==> src/rtl/vline_dbuffer.sv <==
// Ping-pong scanline buffer: the fetch side fills the back bank while the display reads the front bank.
// The banks swap on LineSwap only once the back line is complete; otherwise the front line replays.
module vline_dbuffer #(
    parameter int AWIDTH                = 8,
    parameter int BPP                   = 6,
    parameter int PSIZE                 = 256,
    parameter logic [BPP-1:0] BLANK_COLOR = '0
) (
    input  logic              Clk,
    input  logic              Reset,
    input  logic              WriteValid,
    input  logic [BPP-1:0]    DataIn,
    output logic              WriteReady,
    input  logic              LineSwap,
    input  logic              Blank,
    input  logic [AWIDTH-1:0] ReadAddress,
    output logic [BPP-1:0]    VideoOut,
    output logic              FrontValid,
    output logic              Underrun
);
    localparam int PW = (PSIZE > 1) ? $clog2(PSIZE) : 1;

    typedef struct packed {
        logic           vld;
        logic [PW-1:0]  idx;
        logic [BPP-1:0] data;
    } wr_req_t;

    logic [BPP-1:0] bank [2][PSIZE];
    logic           front_sel;
    logic [PW-1:0]  wptr;
    logic           back_full;
    logic           addr_oob;
    logic           swap_take;
    wr_req_t        wr;

    assign WriteReady = !back_full;
    assign swap_take  = LineSwap && back_full;

    always_comb begin
        wr      = '0;
        wr.vld  = WriteValid && !back_full;
        wr.idx  = wptr;
        wr.data = DataIn;
    end

    // A full-range address port can never point past the line.
    generate
        if (PSIZE < (2 ** AWIDTH)) begin : g_oob
            assign addr_oob = (ReadAddress >= AWIDTH'(PSIZE));
        end else begin : g_no_oob
            assign addr_oob = 1'b0;
        end
    endgenerate

    // Bank storage carries no reset; FrontValid gates any stale contents.
    always_ff @(posedge Clk) begin
        if (wr.vld)
            bank[!front_sel][wr.idx] <= wr.data;
    end

    always_ff @(posedge Clk) begin
        if (Reset) begin
            front_sel  <= 1'b0;
            wptr       <= '0;
            back_full  <= 1'b0;
            FrontValid <= 1'b0;
            VideoOut   <= BLANK_COLOR;
            Underrun   <= 1'b0;
        end else begin
            Underrun <= LineSwap && !back_full;

            // A write and a taking swap are mutually exclusive: both depend on back_full.
            if (swap_take) begin
                front_sel  <= !front_sel;
                back_full  <= 1'b0;
                FrontValid <= 1'b1;
            end else if (wr.vld) begin
                if (wptr == PW'(PSIZE - 1)) begin
                    wptr      <= '0;
                    back_full <= 1'b1;
                end else begin
                    wptr <= wptr + PW'(1);
                end
            end

            if (Blank || !FrontValid || addr_oob)
                VideoOut <= BLANK_COLOR;
            else
                VideoOut <= bank[front_sel][ReadAddress[PW-1:0]];
        end
    end
endmodule

==> config.mk <==
export PLATFORM = asap7
export DESIGN_NAME = vline_dbuffer
export DESIGN_NICKNAME = d
export VERILOG_FILES = /design/src/rtl/vline_dbuffer.sv
export SDC_FILE = /design/constraint.sdc
export NUM_CORES = 2
export LEC_CHECK = 0
export BUFFER_PORTS_ARGS = -buffer_cell BUFx2_ASAP7_75t_R
export CAP_MARGIN = 20
export CORE_UTILIZATION = 55
export CORNER = BC
export DETAILED_ROUTE_END_ITERATION = 12
export PLACE_DENSITY = 0.73
export SYNTH_ARGS = -nofsm -noshare
export SYNTH_HDL_FRONTEND = slang
export SYNTH_SLANG_ARGS = --single-unit
==> constraint.sdc <==
# times in ps, capacitances in fF
create_clock -name Clk -period 565 [get_ports Clk]
set_input_delay 113 -clock Clk [delete_from_list [all_inputs] [get_ports Clk]]
set_output_delay 113 -clock Clk [all_outputs]
set_load 2 [all_outputs]
# == Word level (Yosys, flattened, before mapping) ==
# Memory sizes are Yosys's and may differ from the RTL's. A register that Yosys moved wholly into a read port is not among the register bits.
# Index checks and enable logic that the tools add are counted.
# Widths: inputs -> output; s select.
# word_totals
inputBits,19
mem_bits_rw,3072
word_cells,37
ff_bits,18
out_inout_bits,9
memories,1
# classes
magnitude_cmp,3
muxes,10
eq_ne,1
n_bitwise,3
n_reduce_logical,12
addsub,1
# mem_list
name,words,width,read_ports,rd_ports_with_merged_regs,write_ports,line,text
bank,2,1536,1,1,1,29,logic [BPP-1:0] bank [2][PSIZE];
# ops
operator,n
$mux 1536,1
$bmux 6 s8,1
$demux 6 s8,1
$ge 9x9->1 const B,2
$mux 6,3
$not 8->9,2
$lt 9x1->1 const B,1
$add 8x1->8 const B,1
$eq 8x8->1 const B,1
$mux 8,1
$logic_and 1x1->1,4
$reduce_and 2->1,2
$reduce_or 2->1,2
$logic_not 1->1,3
$mux 1,3
$logic_or 1x1->1,1
$not 1->1,1

# == Logic depth before layout (Yosys ltp) ==
# logic_depth
depth_word,6
ltp_mapped,13
mapped_depth_nobuf,8

# == Least setup slack after synthesis ==
# Ideal clock, no wire load.
# synth_timing
path_type,input-to-reg
startpoint,input port ReadAddress[0]
endpoint,register VideoOut[5]
t_required_ps,549.8
n_path_buf,3
setup_time_ps,15.2
arrival_ps,316.9
cell_stages,10
setup_slack_ps,232.9
path_cell_list,BUFx3 AND2x2 BUFx2 BUFx3 AOI211x1 AO221x1 OA211x2 OR5x1 OAI21x1 AO31x2
# synth_between
elab_chain_cells,4
# synth_rtl
element,line,text
from (decl),16,"input logic [AWIDTH-1:0] ReadAddress,"
$not 8->9 (not written as such),90,VideoOut <= bank[front_sel][ReadAddress[PW-1:0]];
$bmux 6 s8,90,
$mux 6 (not written as such) (2 in series),90,
to (signal assigned),90,
to (decl),17,"output logic [BPP-1:0] VideoOut,"
# Every way passes these cells. The select of a mux whose other input is x is not followed.
# A chain may end at the register's enable or synchronous reset.

==> results <==
- The run finished, with violations left.
- The final reports fail on slew limit.
- The maximum fanout count along the critical path is roughly 110.
- Across the run, the number of max-cap violations was 0.
- Dividing the detail-routed via count by the number of cells gives 8.84.
- Sequential cells were found to cover a little over two fifths of the synthesized design area.
- The number of iterations in the first detailed-routing pass is 6.
- For the pin with the worst max-slew slack, the measured transition is between 300 and 400 ps.
- The area added between synthesis and finish is 1.18%.
- In this run the worst hold path is classified as primary input to flop.
- By count the netlist is led by AO21x1_ASAP7_75t_R, NOR2x1_ASAP7_75t_R, DFFHQNx1_ASAP7_75t_R.
- The final number of hold-violating endpoints is 0.
- The sequential cell area in the final layout is 901 um^2.
- The final-layout fill cell count is about 19000.
- Sorting the synthesized cells by area gives the leading types as DFFHQNx1_ASAP7_75t_R, AO21x1_ASAP7_75t_R, NOR2x1_ASAP7_75t_R, BUFx2_ASAP7_75t_R, OA211x2_ASAP7_75t_R.
- The nature of the critical path startpoint is a flop.
- The CTS root buffer is BUFx16f_ASAP7_75t_R.
- The number of nets in the synthesized netlist is ~16000.
- The setup slack of the most critical reg-to-reg path is roughly 76 ps.
- For this run, the number of Yosys warnings is 1.
- The number of buffers created by CTS is 160.
- The global route total overflow is 0.
- The most used flip-flop cell after synthesis is DFFHQNx1_ASAP7_75t_R.
- The first routing iteration left approximately 3600 violations.
- The final-layout setup total negative slack is 0 ps.
- In the finished design, the share of the clock period the worst path needs comes to about 87%.
- Counting flops and latches in the post-synthesis netlist gives between 3000 and 4000.
- The smallest clock period supported by the final layout is computed as 489 ps.
- The net switching fraction of the power is a little over a fifth.
- In this run the remaining antenna-violating nets after routing total 0.
- The overall via count from detail_route is roughly 140k.
- The leading cell type by number of instances after synthesis is AO21x1_ASAP7_75t_R.
- Hold repair after CTS inserted 0 buffers.
- The power dissipated by switching net loads is ~3600 uW.
- TritonCTS built the clock tree.
- The H-tree was split into 4 levels.
- Data on the critical path is required at its endpoint by between 600 and 700 ps.
- In this run, distinct cell masters in the synthesized netlist total 40.
- After floorplanning, the core was sized to cover 3800 um^2.
- Each instance of the synthesized netlist takes up on average 0.130 um^2.
- Once the floorplan was initialized, standard cells occupied 55.2% of the core.
- The width of the die is 63.7 um.
- The global-route wire length before repair is approximately 73000 um.
- The largest net degree at the start of global routing is 123.
- The number of buffers on the longest clock path is 4.
- The worst clock skew is roughly 13 ps.
- The proportion of power drawn by combinational gates is 5.1%.
- The count of mapped cells out of synthesis is ~16000.
- The clock reaches the later pin of the worst-skew pair after between 100 and 150 ps.
- The start-to-end type of the worst setup path is flop to flop.
- In this run the tool buffered the top-level ports with 27 buffer cells.
- The worst-case IR drop observed on VDD is between 3000 and 4000 uV.
- At the end of routability-driven placement, the weighted congestion stood at about 0.6.
- Buffers added to address setup during post-CTS repair amount to 0.
- The clock drives between 3000 and 4000 sinks.
- Internal power comes to between 10000 and 15000 uW.
- The number of top-level design ports is 28.
- Based on the critical path, the design can be clocked at up to 2050 MHz.
- The site row count is between 200 and 250.
- The total global routing track utilization is around 14%.
- The DRC violations left is 0.
- The vertical die dimension is about 64 um.
- Once the clock tree was built, the resizer swapped 0 gates to a different size.
- The fraction of registers with async set or reset after synthesis is 0%.
- The power density over the cells is ~7900 nW/um^2.
- The final antenna diode count is 0.
- For the worst setup path, the data arrival time is approximately 590 ps.
- The tightest hold path in the finished design has a slack of about 23 ps.
- The post-detailed-route wirelength per cell is 3.21 um.
- The final layout contains 15000 nets.
- The HPWL after detailed placement is 31200 um.
- The worst slew slack as a fraction of its limit is -0.724%.
- The combined area of the multi-input logic cells is 1060 um^2.
- The post-layout total power is ~17000 uW.
- Sequential cells burn 49.8% of the power.
- The proportion of netlist area held by the largest area contributor is 43.0%.
- The largest area contributor in the synthesized netlist is DFFHQNx1_ASAP7_75t_R.
- The die area is ~4000 um^2.
- The post-route netlist has about 19% of its cells at a drive strength greater than 1.
- The clock-pin transition on the worst setup and hold timing paths is 14 ps.
- The total of endpoints with negative setup slack in the final report is 0.
- Cells fill 55.8% of the core in the end.
- The nature of the critical path endpoint is a flop.
- The via count of the first global-routing pass is approximately 120k.
- Setup repair after global routing left no endpoint under its margin.
- After detailed routing, the total wire length is just over 50000 um.
- The static leakage is 1.42 uW.
- The share of total power dissipated in the clock network is a little under half.
- The mapped netlist covers approximately 2100 um^2.
- The count of pins over their slew limit is 1.
[stage by stage]
step | instances | instance area, um^2 | worst slack [ps]
after detailed placement | 15500 | 2030 | 89.4
after floorplan | 16100 | 2090 | 233
after global placement | 15500 | 2030 | 88.7
final | 15800 | 2120 | 76.1
after CTS | 15800 | 2120 | 114
after global routing | 15800 | 2120 | 74.0
[critical path, stage by stage (launching register included)]
cell and delay, ps:
DFFHQNx3_ASAP7_75t_R 106, INVx13_ASAP7_75t_R 48, BUFx6f_ASAP7_75t_R 49, OA211x2_ASAP7_75t_R 43
AOI211x1_ASAP7_75t_R 15, OAI22x1_ASAP7_75t_R 17, OA211x2_ASAP7_75t_R 32, OR4x1_ASAP7_75t_R 38
OAI22x1_ASAP7_75t_R 17, AO31x2_ASAP7_75t_R 23
[metal layers]
| metal | wire length (um) | global-route usage, % | vias up | part of all wire (%) |
|---|---|---|---|---|
| M7 | 0 | 0 | - | 0 |
| M6 | 12 | 0 | 0 | 0.024 |
| M5 | 1020 | 1.99 | 8 | 2.0 |
| M4 | 6790 | 3.85 | 518 | 13 |
| M3 | 23800 | 28.6 | 9370 | 47 |
| M2 | 19000 | 36.0 | 77800 | 38 |
| M1 | - | - | 52100 | - |
[kinds of logic after synthesis]
kind of cell	share of synthesized area, %
simple gates	23.4
flops	43.0
xor+xnor	0.0383
compound gates	26.9
buf+inv	6.59
[sequential cells by signal, summed over array words and instances, names as in the netlist, named ones only]
signal / count
back_full: 1
wptr: 8
VideoOut: 6
front_sel: 1
FrontValid: 1
bank: 3072
Underrun: 1
[power by group through the flow]
| stage | Clock, uW | Combinational [uW] | Sequential, uW |
|---|---|---|---|
| 6_report | 7570 | 854 | 8360 |
| 5_1_grt | 7790 | 876 | 8350 |
| 4_1_cts | 7570 | 834 | 8370 |
| 3_5_place_dp | 0 | 831 | 8660 |
| 3_3_place_gp | 0 | 830 | 8660 |
| 2_1_floorplan | 0 | 661 | 8660 |
[cell type report]
cell class	count	share of cell area [%]
sequential	3091	42.5
inverter	422	0.886
timing repair buffer	311	1.58
clock buffer	256	4.06
tap	686	0.944
clock inverter	34	0.202
multi-input combinational	11000	49.8
[worst paths after layout]
| check | start | to | depth (start not counted) |
|---|---|---|---|
| max | flop | VideoOut[0] | 9 |
| min | Reset | wptr[3] | 2 |
| max reg2reg | flop | VideoOut[0] | 9 |
| min reg2reg | bank[0][72] | bank[0][72] | 2 |
[layout by cell type, fill, tap and decap left out, types with 6 or more instances in the layout]
| cell type | count |
|---|---|
| OAI21x1_ASAP7_75t_R | 329 |
| OA33x2_ASAP7_75t_R | 45 |
| BUFx24_ASAP7_75t_R | 159 |
| AO21x1_ASAP7_75t_R | 3515 |
| NOR2x1_ASAP7_75t_R | 3243 |
| BUFx16f_ASAP7_75t_R | 17 |
| BUFx3_ASAP7_75t_R | 195 |
| OA22x2_ASAP7_75t_R | 6 |
| AND3x1_ASAP7_75t_R | 205 |
| BUFx12_ASAP7_75t_R | 30 |
| AO221x1_ASAP7_75t_R | 155 |
| OR4x1_ASAP7_75t_R | 145 |
| AND4x1_ASAP7_75t_R | 11 |
| OR3x1_ASAP7_75t_R | 31 |
| BUFx4f_ASAP7_75t_R | 25 |
| OR2x2_ASAP7_75t_R | 601 |
| BUFx2_ASAP7_75t_R | 46 |
| AO33x2_ASAP7_75t_R | 44 |
| OAI22x1_ASAP7_75t_R | 24 |
| AND2x2_ASAP7_75t_R | 673 |
| DFFHQNx1_ASAP7_75t_R | 3090 |
| OA221x2_ASAP7_75t_R | 25 |
| AOI211x1_ASAP7_75t_R | 381 |
| OA211x2_ASAP7_75t_R | 750 |
| AO32x1_ASAP7_75t_R | 20 |
| AOI21x1_ASAP7_75t_R | 86 |
| BUFx6f_ASAP7_75t_R | 87 |
| OR5x1_ASAP7_75t_R | 6 |
| NAND2x1_ASAP7_75t_R | 649 |
| INVx3_ASAP7_75t_R | 25 |
| INVx1_ASAP7_75t_R | 417 |
| OA21x2_ASAP7_75t_R | 42 |
| BUFx8_ASAP7_75t_R | 7 |
Power figures use the tool's default switching activity.
